==> config.mk <==
export PLATFORM = ihp-sg13g2
export DESIGN_NAME = mem_access_unit_flat
export DESIGN_NICKNAME = d
export VERILOG_FILES = /design/src/rtl/mem_access_unit_pkg.sv /design/src/rtl/mem_access_unit_if.sv /design/src/rtl/mem_access_unit_load_align.sv /design/src/rtl/mem_access_unit.sv /design/src/flat_wrapper.sv
export SDC_FILE = /design/constraint.sdc
export NUM_CORES = 1
export LEC_CHECK = 0
export BUFFER_PORTS_ARGS = -buffer_cell sg13g2_buf_2
export CAP_MARGIN = 20
export CORE_MARGIN = 25
export CORE_UTILIZATION = 25
export DETAILED_ROUTE_END_ITERATION = 10
export PLACE_DENSITY = 0.56
export RECOVER_POWER = 25
export SLEW_MARGIN = 20
export SYNTH_ARGS = -nofsm -noshare
export SYNTH_HDL_FRONTEND = slang
export SYNTH_HIERARCHICAL = 1
export SYNTH_SLANG_ARGS = --single-unit
==> constraint.sdc <==
create_clock -name clk -period 4.4 [get_ports clk]
set_clock_uncertainty 0.2 [all_clocks]
set_input_delay 0.88 -clock clk [delete_from_list [all_inputs] [get_ports clk]]
set_output_delay 0.88 -clock clk [all_outputs]
set_load 0.01 [all_outputs]
==> src/rtl/mem_access_unit_pkg.sv <==
// +------------------------------------------------------------------+
// | mau_pkg: shared types, funct3 codes and legality helpers         |
// | for the memory access unit.                                      |
// | Revision: 1.0                                                    |
// +------------------------------------------------------------------+
`default_nettype none

package mau_pkg;

  typedef enum logic [2:0] {
    ST_IDLE   = 3'd0,
    ST_FETCH  = 3'd1,
    ST_LOAD_A = 3'd2,
    ST_LOAD_B = 3'd3,
    ST_STORE  = 3'd4,
    ST_RESP   = 3'd5
  } mau_state_t;

  localparam logic [2:0] F3_B  = 3'b000;
  localparam logic [2:0] F3_H  = 3'b001;
  localparam logic [2:0] F3_W  = 3'b010;
  localparam logic [2:0] F3_BU = 3'b100;
  localparam logic [2:0] F3_HU = 3'b101;

  // Unsigned variants have no meaning for stores.
  function automatic logic is_legal_f3(input logic [2:0] f3, input logic is_store);
    logic legal;
    legal = 1'b0;
    case (f3)
      F3_B, F3_H, F3_W: legal = 1'b1;
      F3_BU, F3_HU:     legal = ~is_store;
      default:          legal = 1'b0;
    endcase
    return legal;
  endfunction

  function automatic logic is_aligned(input logic [1:0] addr_lo, input logic [2:0] f3);
    logic ok;
    ok = 1'b0;
    case (f3[1:0])
      2'b00:   ok = 1'b1;
      2'b01:   ok = ~addr_lo[0];
      default: ok = (addr_lo == 2'b00);
    endcase
    return ok;
  endfunction

endpackage

`default_nettype wire

==> src/rtl/mem_access_unit_if.sv <==
// +------------------------------------------------------------------+
// | mem_access_unit_if: requester, response and memory bus signals.  |
// | master = the access unit, slave = requesters plus memory.        |
// | Revision: 1.0                                                    |
// +------------------------------------------------------------------+
`default_nettype none

interface mem_access_unit_if;
  logic        if_req;
  logic [31:0] if_pc;
  logic        if_ready;
  logic        d_req;
  logic        d_write;
  logic [31:0] d_addr;
  logic [2:0]  d_funct3;
  logic [31:0] d_wdata;
  logic        d_ready;
  logic        rsp_valid;
  logic        rsp_is_fetch;
  logic [31:0] rsp_data;
  logic        rsp_err;
  logic        mem_read;
  logic        mem_write;
  logic [31:0] address;
  logic [31:0] write_data;
  logic [2:0]  funct3;
  logic [31:0] read_data;
  logic [31:0] instruction;

  modport master (
    input  if_req, if_pc, d_req, d_write, d_addr, d_funct3, d_wdata,
    input  read_data, instruction,
    output if_ready, d_ready, rsp_valid, rsp_is_fetch, rsp_data, rsp_err,
    output mem_read, mem_write, address, write_data, funct3
  );

  modport slave (
    output if_req, if_pc, d_req, d_write, d_addr, d_funct3, d_wdata,
    output read_data, instruction,
    input  if_ready, d_ready, rsp_valid, rsp_is_fetch, rsp_data, rsp_err,
    input  mem_read, mem_write, address, write_data, funct3
  );
endinterface

`default_nettype wire

==> src/rtl/mem_access_unit_load_align.sv <==
// +------------------------------------------------------------------+
// | load_align: selects the addressed byte/half of a memory word     |
// | and sign- or zero-extends it to 32 bits.                         |
// | Revision: 1.0                                                    |
// +------------------------------------------------------------------+
`default_nettype none

module load_align
  import mau_pkg::*;
(
  input  logic [31:0] word,
  input  logic [1:0]  offset,
  input  logic [2:0]  f3,
  output logic [31:0] result
);

  logic [7:0]  byte_sel;
  logic [15:0] half_sel;

  always_comb begin
    byte_sel = 8'h00;
    case (offset)
      2'd0:    byte_sel = word[7:0];
      2'd1:    byte_sel = word[15:8];
      2'd2:    byte_sel = word[23:16];
      default: byte_sel = word[31:24];
    endcase
    half_sel = offset[1] ? word[31:16] : word[15:0];

    result = word;
    case (f3)
      F3_B:    result = {{24{byte_sel[7]}}, byte_sel};
      F3_BU:   result = {24'h000000, byte_sel};
      F3_H:    result = {{16{half_sel[15]}}, half_sel};
      F3_HU:   result = {16'h0000, half_sel};
      default: result = word;
    endcase
  end

endmodule

`default_nettype wire

==> src/rtl/mem_access_unit.sv <==
// +------------------------------------------------------------------+
// | mem_access_unit: arbitrates fetch and load/store requests onto   |
// | the shared memory bus and returns one-cycle response strobes.    |
// | Revision: 1.0                                                    |
// +------------------------------------------------------------------+
`default_nettype none

module mem_access_unit
  import mau_pkg::*;
#(
  parameter logic [2:0] RESET_FUNCT3 = 3'b010
) (
  input  logic              clk,
  input  logic              rst,
  mem_access_unit_if.master bus
);

  mau_state_t  state_q, state_d;
  logic [31:0] addr_q, addr_d;
  logic [31:0] wdata_q, wdata_d;
  logic [31:0] data_q, data_d;
  logic [2:0]  f3_q, f3_d;
  logic        err_q, err_d;
  logic        fetch_q, fetch_d;
  logic [31:0] load_result;

  load_align u_load_align (
    .word   (bus.read_data),
    .offset (addr_q[1:0]),
    .f3     (f3_q),
    .result (load_result)
  );

  // Data port wins a tie so a pending load/store is never starved by fetch.
  assign bus.d_ready  = (state_q == ST_IDLE) & bus.d_req;
  assign bus.if_ready = (state_q == ST_IDLE) & bus.if_req & ~bus.d_req;

  always_comb begin
    state_d = state_q;
    addr_d  = addr_q;
    wdata_d = wdata_q;
    data_d  = data_q;
    f3_d    = f3_q;
    err_d   = err_q;
    fetch_d = fetch_q;
    case (state_q)
      ST_IDLE: begin
        if (bus.d_req) begin
          addr_d  = bus.d_addr;
          wdata_d = bus.d_wdata;
          f3_d    = bus.d_funct3;
          data_d  = 32'h0;
          fetch_d = 1'b0;
          err_d   = 1'b0;
          if (!is_legal_f3(bus.d_funct3, bus.d_write) ||
              !is_aligned(bus.d_addr[1:0], bus.d_funct3)) begin
            err_d   = 1'b1;
            state_d = ST_RESP;
          end else if (bus.d_write) begin
            state_d = ST_STORE;
          end else begin
            state_d = ST_LOAD_A;
          end
        end else if (bus.if_req) begin
          addr_d  = bus.if_pc;
          wdata_d = 32'h0;
          f3_d    = RESET_FUNCT3;
          data_d  = 32'h0;
          fetch_d = 1'b1;
          err_d   = (bus.if_pc[1:0] != 2'b00);
          state_d = (bus.if_pc[1:0] != 2'b00) ? ST_RESP : ST_FETCH;
        end
      end
      ST_FETCH: begin
        data_d  = bus.instruction;
        state_d = ST_RESP;
      end
      ST_LOAD_A: state_d = ST_LOAD_B;
      ST_LOAD_B: begin
        data_d  = load_result;
        state_d = ST_RESP;
      end
      ST_STORE:  state_d = ST_RESP;
      ST_RESP:   state_d = ST_IDLE;
      default:   state_d = ST_IDLE;
    endcase
  end

  always_ff @(posedge clk or posedge rst) begin
    if (rst) begin
      state_q <= ST_IDLE;
      addr_q  <= 32'h0;
      wdata_q <= 32'h0;
      data_q  <= 32'h0;
      f3_q    <= RESET_FUNCT3;
      err_q   <= 1'b0;
      fetch_q <= 1'b0;
    end else begin
      state_q <= state_d;
      addr_q  <= addr_d;
      wdata_q <= wdata_d;
      data_q  <= data_d;
      f3_q    <= f3_d;
      err_q   <= err_d;
      fetch_q <= fetch_d;
    end
  end

  // Bus outputs decode only registered state, so rst clears them immediately.
  always_comb begin
    bus.address      = 32'h0;
    bus.write_data   = 32'h0;
    bus.funct3       = RESET_FUNCT3;
    bus.mem_read     = 1'b0;
    bus.mem_write    = 1'b0;
    bus.rsp_valid    = 1'b0;
    bus.rsp_data     = 32'h0;
    bus.rsp_err      = 1'b0;
    bus.rsp_is_fetch = 1'b0;
    case (state_q)
      ST_FETCH: begin
        bus.address = addr_q;
      end
      ST_LOAD_A, ST_LOAD_B: begin
        bus.address  = addr_q;
        bus.funct3   = f3_q;
        bus.mem_read = 1'b1;
      end
      ST_STORE: begin
        bus.address    = addr_q;
        bus.write_data = wdata_q;
        bus.funct3     = f3_q;
        bus.mem_write  = 1'b1;
      end
      ST_RESP: begin
        bus.rsp_valid    = 1'b1;
        bus.rsp_data     = data_q;
        bus.rsp_err      = err_q;
        bus.rsp_is_fetch = fetch_q;
      end
      default: ;
    endcase
  end

endmodule

`default_nettype wire

==> src/flat_wrapper.sv <==
// flat-port wrapper written by rule: the top's interface ports become plain ports
module mem_access_unit_flat import mau_pkg::*;
#(
  parameter logic [2:0] RESET_FUNCT3 = 3'b010
)
  (clk, rst, bus_if_req, bus_if_pc, bus_d_req, bus_d_write, bus_d_addr, bus_d_funct3, bus_d_wdata, bus_read_data, bus_instruction, bus_if_ready, bus_d_ready, bus_rsp_valid, bus_rsp_is_fetch, bus_rsp_data, bus_rsp_err, bus_mem_read, bus_mem_write, bus_address, bus_write_data, bus_funct3);
  mem_access_unit_if bus_i ();
  input  logic clk;
  input  logic rst;
  input wire logic [$bits(bus_i.if_req)-1:0] bus_if_req;
  input wire logic [$bits(bus_i.if_pc)-1:0] bus_if_pc;
  input wire logic [$bits(bus_i.d_req)-1:0] bus_d_req;
  input wire logic [$bits(bus_i.d_write)-1:0] bus_d_write;
  input wire logic [$bits(bus_i.d_addr)-1:0] bus_d_addr;
  input wire logic [$bits(bus_i.d_funct3)-1:0] bus_d_funct3;
  input wire logic [$bits(bus_i.d_wdata)-1:0] bus_d_wdata;
  input wire logic [$bits(bus_i.read_data)-1:0] bus_read_data;
  input wire logic [$bits(bus_i.instruction)-1:0] bus_instruction;
  output wire logic [$bits(bus_i.if_ready)-1:0] bus_if_ready;
  output wire logic [$bits(bus_i.d_ready)-1:0] bus_d_ready;
  output wire logic [$bits(bus_i.rsp_valid)-1:0] bus_rsp_valid;
  output wire logic [$bits(bus_i.rsp_is_fetch)-1:0] bus_rsp_is_fetch;
  output wire logic [$bits(bus_i.rsp_data)-1:0] bus_rsp_data;
  output wire logic [$bits(bus_i.rsp_err)-1:0] bus_rsp_err;
  output wire logic [$bits(bus_i.mem_read)-1:0] bus_mem_read;
  output wire logic [$bits(bus_i.mem_write)-1:0] bus_mem_write;
  output wire logic [$bits(bus_i.address)-1:0] bus_address;
  output wire logic [$bits(bus_i.write_data)-1:0] bus_write_data;
  output wire logic [$bits(bus_i.funct3)-1:0] bus_funct3;
  assign bus_i.if_req = bus_if_req;
  assign bus_i.if_pc = bus_if_pc;
  assign bus_i.d_req = bus_d_req;
  assign bus_i.d_write = bus_d_write;
  assign bus_i.d_addr = bus_d_addr;
  assign bus_i.d_funct3 = bus_d_funct3;
  assign bus_i.d_wdata = bus_d_wdata;
  assign bus_i.read_data = bus_read_data;
  assign bus_i.instruction = bus_instruction;
  assign bus_if_ready = bus_i.if_ready;
  assign bus_d_ready = bus_i.d_ready;
  assign bus_rsp_valid = bus_i.rsp_valid;
  assign bus_rsp_is_fetch = bus_i.rsp_is_fetch;
  assign bus_rsp_data = bus_i.rsp_data;
  assign bus_rsp_err = bus_i.rsp_err;
  assign bus_mem_read = bus_i.mem_read;
  assign bus_mem_write = bus_i.mem_write;
  assign bus_address = bus_i.address;
  assign bus_write_data = bus_i.write_data;
  assign bus_funct3 = bus_i.funct3;
  mem_access_unit #(.RESET_FUNCT3(RESET_FUNCT3)) u_core (.clk(clk), .rst(rst), .bus(bus_i));
endmodule
==> metrics.txt, run 1 <==
Pwr per Cell Area 303.3 nW/µm²; worst slew margin relative to its limit 0.8675; Pwr Total 4.277 mW; # resized after CTS 0; Final HPWL DP 29.05 mm; Critical Path Fanout Max 8; f_max 348.9 MHz; capture point of the worst path bus_address[18]; Worst path slowest cell nor2b_1; max-fanout violation count 1; failing checks fanout limit; Crit path max-delay family buffers and inverters; worst path cell trace o21ai_1 > nor2b_1 > buf_1 > buf_1 > buf_1 > and2_1 > buf_2; Syn Nets 900; top post-synthesis cells by area dfrbpq_1, a22oi_1, and2_1; CTS sink count 104; Setup Viol. Count Final 0; DIE AREA 68170 µm²; Die X 261.1 µm; VDD IR max 3.321 mV; Storage cell area 5095 µm²; FF-to-FF End u_core/data_q[31]$_DFFE_PP0P_; Hold WC Path Type flop to flop; IO Port Bufs 273; fin. max-slew vios 0; Core ar. 43710 µm²; sequential share of the synthesized area 0.4575; Worst EP arrival 1.79 ns; multi-input gate area in the final layout 4643 µm²; share of the synthesized area in the top cell type 0.4575; crit path buf inv count 4; Crit. End Element primary output; drt first-iter violations 265; Final nets 1225; final setup TNS 0 ns; most numerous cell on the critical path buf_1; actual slew at the worst max-slew pin 0.3322 ns; RSZ-0062 raised after global routing false; Final Cycle Share 0.6514; Fillers 3000; vias per cell 5.643; Critical path origin u_core/state_q[1]$_DFFE_PP0P_; clock buffer depth 2; final core occ 0.3227; most common cell after layout, fill and taps aside buf_2; initial core utilization 0.2549; most frequent cells in the layout buf_2, and2_1, dfrbpq_1, buf_1; share of layout cells above drive strength 1 0.2832; FF-to-FF Start u_core/addr_q[1]$_DFFE_PP0P_; Setup CP Type flop to primary output; Netlist Area Pre-Place 11140 µm²; H-tree depth 4; GRT Util Overall 0.06488; Synth area leader dfrbpq_1; Final Wtd Congestion 0.5928; Clock Root Buffer buf_8; Reg clk slew, reported paths 0.03 ns; Cell Count Post-Placement 1038; Finished Layout Cells 1063; Ys Warns 5; CTS buffer count 17; diode count 0; die height 261.1 µm; Tmin final 2.866 ns; Reg2Reg Depth 9; final WL 34.11 mm; cell count along the critical path 7; Syn Inst Count 732; via count 5999; cts hold-fix bufs 0; Antenna Nets Post-Route 0; drt wl/cell 32.09 µm; pin count of the biggest net entering global routing 17; P_leak 1914 nW; I/O Pins 274; max incr delay on CP 0.33 ns; TritonCTS clock tree done; area delta synth->final 26.60%; status finished, violations left; crit path launch type flop; worst path required time 3.32 ns; Max-Cap Viols 0; postcts setup bufs 0; n_taps 0; Yosys cell types 31; Fin. Hold Viols 0; grt ovf 0; Clock Latency Late Sink 0.31 ns; mean post-synth cell area 15.22 µm²; FF-to-FF setup slack 2.52 ns; first drt pass iteration count 4; FF+latch count, synth 104; first-pass GRT wire length 48.59 mm; Core Rows 55; Residual DRC 0; vias in the first global route 6306; initial antenna violation count 0
-- cells by family (layout without fill, tap and decap cells) --
kind of cell,count (synthesis),count (layout),share of synthesized area
flip-flops,104,104,0.4575
multiplexers,6,6,0.009775
AO/OA/AOI/OAI,221,221,0.1985
AND/OR/NAND/NOR,265,265,0.2084
buffers and inverters,136,467,0.1259
-- worst min-delay path: stages, from the launching register on --
cell,delay [ns]
dfrbpq_1,0.17
nand2_1,0.03
o21ai_1,0.04
-- state kept, by name, indices dropped and copies added (netlist names) --
signal	flops
u_core/fetch_q	1
u_core/wdata_q	32
u_core/data_q	32
u_core/f3_q	3
u_core/state_q	3
u_core/addr_q	32
u_core/err_q	1
-- Yosys cell counts --
| cell type | n |
|---|---|
| buf_4 | 4 |
| buf_1 | 8 |
| nand2_1 | 50 |
| a21o_1 | 9 |
| inv_8 | 1 |
| nor2b_2 | 2 |
| a22oi_1 | 88 |
| nand3b_1 | 2 |
| nor2_2 | 3 |
| nor3_1 | 1 |
| and2_1 | 104 |
| or4_1 | 1 |
| nand2b_1 | 14 |
| nor2b_1 | 41 |
| nor4_1 | 2 |
| buf_2 | 25 |
| nor3_2 | 1 |
| buf_16 | 5 |
| buf_8 | 17 |
| a221oi_1 | 1 |
| nand3_1 | 10 |
| nor2_1 | 22 |
| a21oi_1 | 33 |
| o21ai_1 | 88 |
| nand2_2 | 4 |
| mux2_1 | 6 |
| or2_1 | 7 |
| and3_1 | 1 |
| inv_1 | 76 |
| a21oi_2 | 2 |
| dfrbpq_1 | 104 |
-- through the flow --
| step | cell area, µm² | worst slack [ns] | hold WS (ns) |
|---|---|---|---|
| after CTS | 14110 | 1.505 | 0.08350 |
| after global placement | 13320 | 1.930 | 0.07135 |
| after floorplan | 11140 | 1.324 | 0.06063 |
| final | 14100 | 1.534 | 0.07989 |
| after detailed placement | 13320 | 1.856 | 0.07481 |
| after global routing | 14100 | 1.337 | 0.09294 |
-- layout make-up --
cell class / count / area share
clock buffer: 17 / 0.05313
clock inverter: 8 / 0.003088
inverter: 77 / 0.03062
multi-input combinational: 492 / 0.3292
sequential: 104 / 0.3613
timing repair buffer: 365 / 0.2227
-- routing by layer --
metal | vias to the layer above | wire length, µm | share of wire | GRT usage
Metal5 | - | 20 | 0.00059 | 0
Metal4 | 4 | 354 | 0.010 | 0
Metal2 | 2751 | 17480 | 0.51 | 0.1516
Metal3 | 73 | 16260 | 0.48 | 0.1117
Metal1 | 3171 | - | - | -
-- power breakdown --
part / internal, mW / switching, mW
Combinational: 0.617 / 0.820
Clock: 0.550 / 0.299
Sequential: 1.84 / 0.148
-- worst min-delay path by stage --
stage,start,endpoint,slack (ns),cells after the start
floorplan,u_core/fetch_q$_DFFE_PP0P_,u_core/fetch_q$_DFFE_PP0P_,0.06,2
global route,u_core/addr_q[5]$_DFFE_PP0P_,u_core/addr_q[5]$_DFFE_PP0P_,0.09,2
global placement,u_core/addr_q[7]$_DFFE_PP0P_,u_core/addr_q[7]$_DFFE_PP0P_,0.07,2
detailed placement,u_core/addr_q[28]$_DFFE_PP0P_,u_core/addr_q[28]$_DFFE_PP0P_,0.07,2
finish,u_core/addr_q[28]$_DFFE_PP0P_,u_core/addr_q[28]$_DFFE_PP0P_,0.08,2
CTS,u_core/addr_q[28]$_DFFE_PP0P_,u_core/addr_q[28]$_DFFE_PP0P_,0.08,2
Power figures use the tool's default switching activity.
==> run 2, diff against run 1 <==
ABC_AREA = 1   (was not set)
PLACE_DENSITY = 0.57   (was 0.56)
clock period = 2.36 ns   (was 4.4 ns; I/O delays follow)
==> run 2 against run 1 <==
The flow still finishes with violations (fanout limit). Cell count is 8.7% higher. Clock power up 86%. Non-clock buffer count unchanged. Sequential power up 82%. Sequential cell count unchanged. Routed wire length grew 4.4%. Worst hold slack improved by 0.011 ns. Final area rose by 4.6%. Combinational power rose by 120%.
==> metrics.txt, run 2 <==
Clock Latency Late Sink 0.30 ns; Ys Warns 5; actual slew at the worst max-slew pin 0.3542 ns; CTS sink count 104; mean post-synth cell area 14.53 µm²; via count 6185; Netlist Area Pre-Place 11900 µm²; multi-input gate area in the final layout 5196 µm²; Pwr per Cell Area 569.5 nW/µm²; Final Cycle Share 0.9124; cts hold-fix bufs 0; pin count of the biggest net entering global routing 17; CTS buffer count 17; ranking of synthesized cells by instance count nand2_1, dfrbpq_1, o21ai_1, inv_1, nor2_1; f_max 464.4 MHz; FF+latch count, synth 104; max-fanout violation count 1; Setup WS pre-CTS 0.4874 ns; Final nets 1318; DIE AREA 71920 µm²; Yosys cell types 29; Crit path max-delay family simple AND/OR/NAND/NOR gates; ys flop type dfrbpq_1; die height 268.2 µm; top post-synthesis cells by area dfrbpq_1, nand2_1, o21ai_1; Residual DRC 0; Antenna Nets Post-Route 0; Crit. End Element primary output; Storage cell area 5095 µm²; crit path buf inv count 2; final WL 35.61 mm; final setup margin 0.2067 ns; Final HPWL DP 30.67 mm; final setup TNS 0 ns; share of layout cells above drive strength 1 0.3478; status finished, violations left; max incr delay on CP 0.28 ns; RSZ-0062 raised after global routing false; most common cell in the synthesized netlist nand2_1; Worst EP arrival 1.48 ns; H-tree depth 4; GRT Util Overall 0.06356; Core ar. 46850 µm²; TritonCTS clock tree done; I/O Pins 274; VDD IR max 13.05 mV; IO Port Bufs 273; clock buffer depth 2; Tmin final 2.153 ns; Syn Nets 987; initial antenna violation count 0; vias per cell 5.350; share of the synthesized area in the top cell type 0.4282; diode count 0; most frequent cells in the layout buf_2, nand2_1, dfrbpq_1, inv_1, buf_1; Fillers 3244; Synth area leader dfrbpq_1; most common cell after layout, fill and taps aside buf_2; Setup CP Type flop to primary output; initial core utilization 0.2540; Worst path slowest cell buf_1; Core Rows 57; Hold WC Path Type flop to flop; crit path launch type flop; Top Registers u_core/addr_q: 32 flops, u_core/data_q: 32 flops, u_core/wdata_q: 32 flops; # resized after CTS 0; Clock Root Buffer buf_8; worst slew margin relative to its limit 0.8587; n_taps 0; FF-to-FF setup slack 0.65 ns; Critical Path Fanout Max 8; Fin. Hold Viols 0; drt wl/cell 30.80 µm; Die X 268.2 µm; sequential share of the synthesized area 0.4282; fin. max-slew vios 0; postcts setup bufs 0; Max-Cap Viols 0; grt ovf 0; failing checks fanout limit; worst path required time 1.69 ns; vias in the first global route 6544; drt first-iter violations 242; Setup Viol. Count Final 0; Syn Inst Count 819; Reg clk slew, reported paths 0.03 ns; area delta synth->final 23.97%; first drt pass iteration count 5; first-pass GRT wire length 50.13 mm; P_leak 2073 nW; Final Wtd Congestion 0.6153; worst path cell trace nand2b_2 > nor2b_2 > and2_1 > buf_1 > nor2_2 > buf_2
run 2: cell count changes after synthesis, moves of 27 or more:
cell	delta
nor2_1	+52
and2_1	-102
nand2_1	+99
nor2_2	+27
a22oi_1	-48
a21oi_2	+30
nand2_2	+29
run 2: path summary, 6_finish.rpt:
kind / from / end / depth (start not counted)
setup reg to reg: u_core/f3_q[1]$_DFFE_PP1P_ / u_core/data_q[31]$_DFFE_PP0P_ / 7
hold / removal: u_core/data_q[2]$_DFFE_PP0P_ / u_core/data_q[2]$_DFFE_PP0P_ / 2
max in group asynchronous: rst / u_core/data_q[1]$_DFFE_PP0P_ / 4
hold reg to reg: u_core/data_q[2]$_DFFE_PP0P_ / u_core/data_q[2]$_DFFE_PP0P_ / 2
setup / recovery: u_core/state_q[2]$_DFFE_PP0P_ / bus_address[31] / 6
min in group asynchronous: rst / u_core/wdata_q[13]$_DFFE_PP0P_ / 2
run 2: area by class of cell:
| type | count | area share |
|---|---|---|
| Inverter | 91 | 0.03481 |
| Sequential cell | 104 | 0.3453 |
| Clock inverter | 8 | 0.002952 |
| Multi-Input combinational cell | 571 | 0.3522 |
| Timing Repair Buffer | 365 | 0.2139 |
| Clock buffer | 17 | 0.05079 |
run 2: cell families after synthesis:
logic type,synth area share
compound gates,0.1475
xor+xnor,0.001220
mux,0.001525
flops,0.4282
simple gates,0.2867
buf+inv,0.1349
run 2: metrics by stage:
stage	hold WS [ns]	area [µm²]	util	std cells	power, mW
6_report	0.09101	14750	0.3149	1156	8.402
5_1_grt	0.1028	14750	0.3149	1156	8.965
4_1_cts	0.08946	14760	0.3151	1156	8.531
3_5_place_dp	0.08076	13970	0.2982	1131	6.910
3_3_place_gp	0.07936	13970	0.2982	1131	6.874
2_1_floorplan	0.06891	11900	-	819	6.136
run 2: metal layers:
layer	track usage	up-vias	wire [µm]
Metal3	0.1151	105	17810
Metal5	0	-	0
Metal1	-	3350	-
Metal2	0.1400	2730	17060
Metal4	0.001190	0	737
run 2: where the power goes:
| group | total, mW | switching (mW) | internal [mW] |
|---|---|---|---|
| clock | 1.58 | 0.550 | 1.02 |
| combinational | 3.20 | 1.94 | 1.26 |
| sequential | 3.63 | 0.241 | 3.39 |
run 2: tightest hold or removal path: cells and delay by family, from the launching register on:
family,cells,cell delay [ns]
flops,1,0.18
simple gates,2,0.08
==> run 3, diff against run 2 <==
ABC_AREA = not set   (was 1)
CORE_UTILIZATION = 30   (was 25)
PLACE_DENSITY = 0.65   (was 0.57)
==> run 3 against run 2 <==
The flow still finishes with violations (fanout limit). Sequential share of layout area increased by 1.4 points. Critical path depth unchanged. Sequential power increased by 2%. Setup slack got worse by 0.063 ns. Clock power about the same. Combinational power decreased by 16%. Critical endpoint is now bus_address[15]. Largest power group unchanged. Highest routed layer unchanged.
==> metrics.txt, run 3 (synthesis gave the netlist of run 1 again) <==
n_taps 0; CTS buffer count 17; fin. max-slew vios 0; vias in the first global route 6320; Pwr per Cell Area 563.7 nW/µm²; FF-to-FF setup slack 0.70 ns; most common cell after layout, fill and taps aside buf_2; Die X 242.7 µm; cts hold-fix bufs 0; grt ovf 0; multi-input gate area in the final layout 4643 µm²; initial core utilization 0.3070; DIE AREA 58910 µm²; H-tree depth 4; Storage cell area 5095 µm²; diode count 0; Final Wtd Congestion 0.5950; status finished, violations left; pin count of the biggest net entering global routing 17; I/O Pins 274; Antenna Nets Post-Route 0; first-pass GRT wire length 46.85 mm; RSZ-0062 raised after global routing false; Residual DRC 0; Crit. End Element primary output; Pint 5.644 mW; Fin. Hold Viols 0; Reg clk slew, reported paths 0.03 ns; Clk pwr share 0.196; vias per cell 5.716; Critical Path Fanout Max 8; Tmin final 2.217 ns; final setup TNS 0 ns; Switching Share 0.2932; GRT Util Overall 0.07247; Hold Path End u_core/addr_q[27]$_DFFE_PP0P_; postcts setup bufs 0; final setup margin 0.1434 ns; most frequent cells in the layout buf_2, and2_1, dfrbpq_1, buf_1; Reg2Reg Depth 7; sequential share of power 0.466; Max-Cap Viols 0; max-fanout violation count 1; worst slew margin relative to its limit 0.8258; IO Port Bufs 273; clock buffer depth 2; final WL 32.86 mm; VDD IR max 6.836 mV; first drt pass iteration count 5; worst path required time 1.69 ns; FF-to-FF Start u_core/addr_q[1]$_DFFE_PP0P_; drt wl/cell 30.74 µm; Final HPWL DP 27.91 mm; initial antenna violation count 0; Comb pwr share 0.337; Fillers 2357; P_leak 1460 nW; Clock Latency Late Sink 0.32 ns; area delta synth->final 27.20%; crit path launch type flop; Top Registers u_core/addr_q: 32 flops, u_core/data_q: 32 flops, u_core/wdata_q: 32 flops; Final nets 1231; share of layout cells above drive strength 1 0.2862; # resized after CTS 0; drt first-iter violations 274; Core ar. 36290 µm²; NetSw 2.342 mW; failing checks fanout limit; TritonCTS clock tree done; FF-to-FF End u_core/data_q[1]$_DFFE_PP0P_; Clock Root Buffer buf_8; via count 6110; Hold WC Path Type flop to flop; die height 242.7 µm; CTS sink count 104; Setup WS pre-CTS 0.4384 ns; Hold Path Stages 2; Final Cycle Share 0.9392; actual slew at the worst max-slew pin 0.4367 ns; Core Rows 50; HP Start u_core/addr_q[27]$_DFFE_PP0P_; f_max 451.1 MHz; Worst EP arrival 1.54 ns; Setup Viol. Count Final 0; Critical path origin u_core/state_q[0]$_DFFE_PP0P_; Setup CP Type flop to primary output
-- run 3: cell count changes in the layout (fill, tap and decap cells not counted), sizes merged, moves of 8 or more --
cell / before / now
nand3: 33 / 10
a21o: 1 / 9
nand2: 182 / 54
inv: 99 / 85
nand2b: 32 / 14
and2: 2 / 104
a22oi: 40 / 88
nor2: 104 / 25
-- run 3: how the worst max path moves through the flow --
stage	to	slack (ns)	cells past startpoint
global route	bus_address[15]	0.02	6
finish	bus_address[15]	0.14	6
detailed placement	bus_address[17]	0.44	6
global placement	bus_address[16]	0.47	6
CTS	bus_address[17]	0.1	6
floorplan	u_core/addr_q[0]$_DFFE_PP0P_	0.57	1
-- run 3: power by group through the flow --
| stage | sequential (mW) | clock [mW] | combinational, mW |
|---|---|---|---|
| finish | 3.72 | 1.57 | 2.70 |
| floorplan | 3.62 | 0 | 2.01 |
| CTS | 3.74 | 1.60 | 2.73 |
| global route | 3.79 | 1.67 | 3.02 |
| detailed placement | 3.75 | 0 | 2.72 |
| global placement | 3.76 | 0 | 2.68 |
-- run 3: final cells by class --
class / count / share of cell area
clock inverter: 8 / 0.003073
multi-input combinational: 492 / 0.3277
inverter: 77 / 0.03047
timing repair buffer: 371 / 0.2264
clock buffer: 17 / 0.05288
sequential: 104 / 0.3595
-- run 3: metal layers --
metal / vias up / part of all wire / global-route usage / routed length [µm]
Metal1: 3197 / - / - / -
Metal2: 2784 / 0.51 / 0.1750 / 16750
Metal3: 129 / 0.46 / 0.1184 / 15110
Metal4: 0 / 0.031 / 0.002447 / 1008
Metal5: - / 0 / 0 / 0
-- run 3: metrics by stage --
| step | utilization | hold slack [ns] | total power [mW] | cells | area, µm² |
|---|---|---|---|---|---|
| 4_1_cts | 0.3907 | 0.08328 | 8.068 | 1069 | 14180 |
| 6_report | 0.3905 | 0.07850 | 7.987 | 1069 | 14170 |
| 5_1_grt | 0.3905 | 0.08188 | 8.484 | 1069 | 14170 |
| 3_3_place_gp | 0.3688 | 0.07117 | 6.435 | 1044 | 13380 |
| 3_5_place_dp | 0.3688 | 0.07483 | 6.474 | 1044 | 13380 |
| 2_1_floorplan | - | 0.06063 | 5.629 | 732 | 11140 |
-- run 3: critical path: stages, from the launching register on --
cell	delay [ns]
dfrbpq_1	0.23
o21ai_1	0.13
nor2b_1	0.40
buf_8	0.18
buf_2	0.11
and2_1	0.10
buf_2	0.08
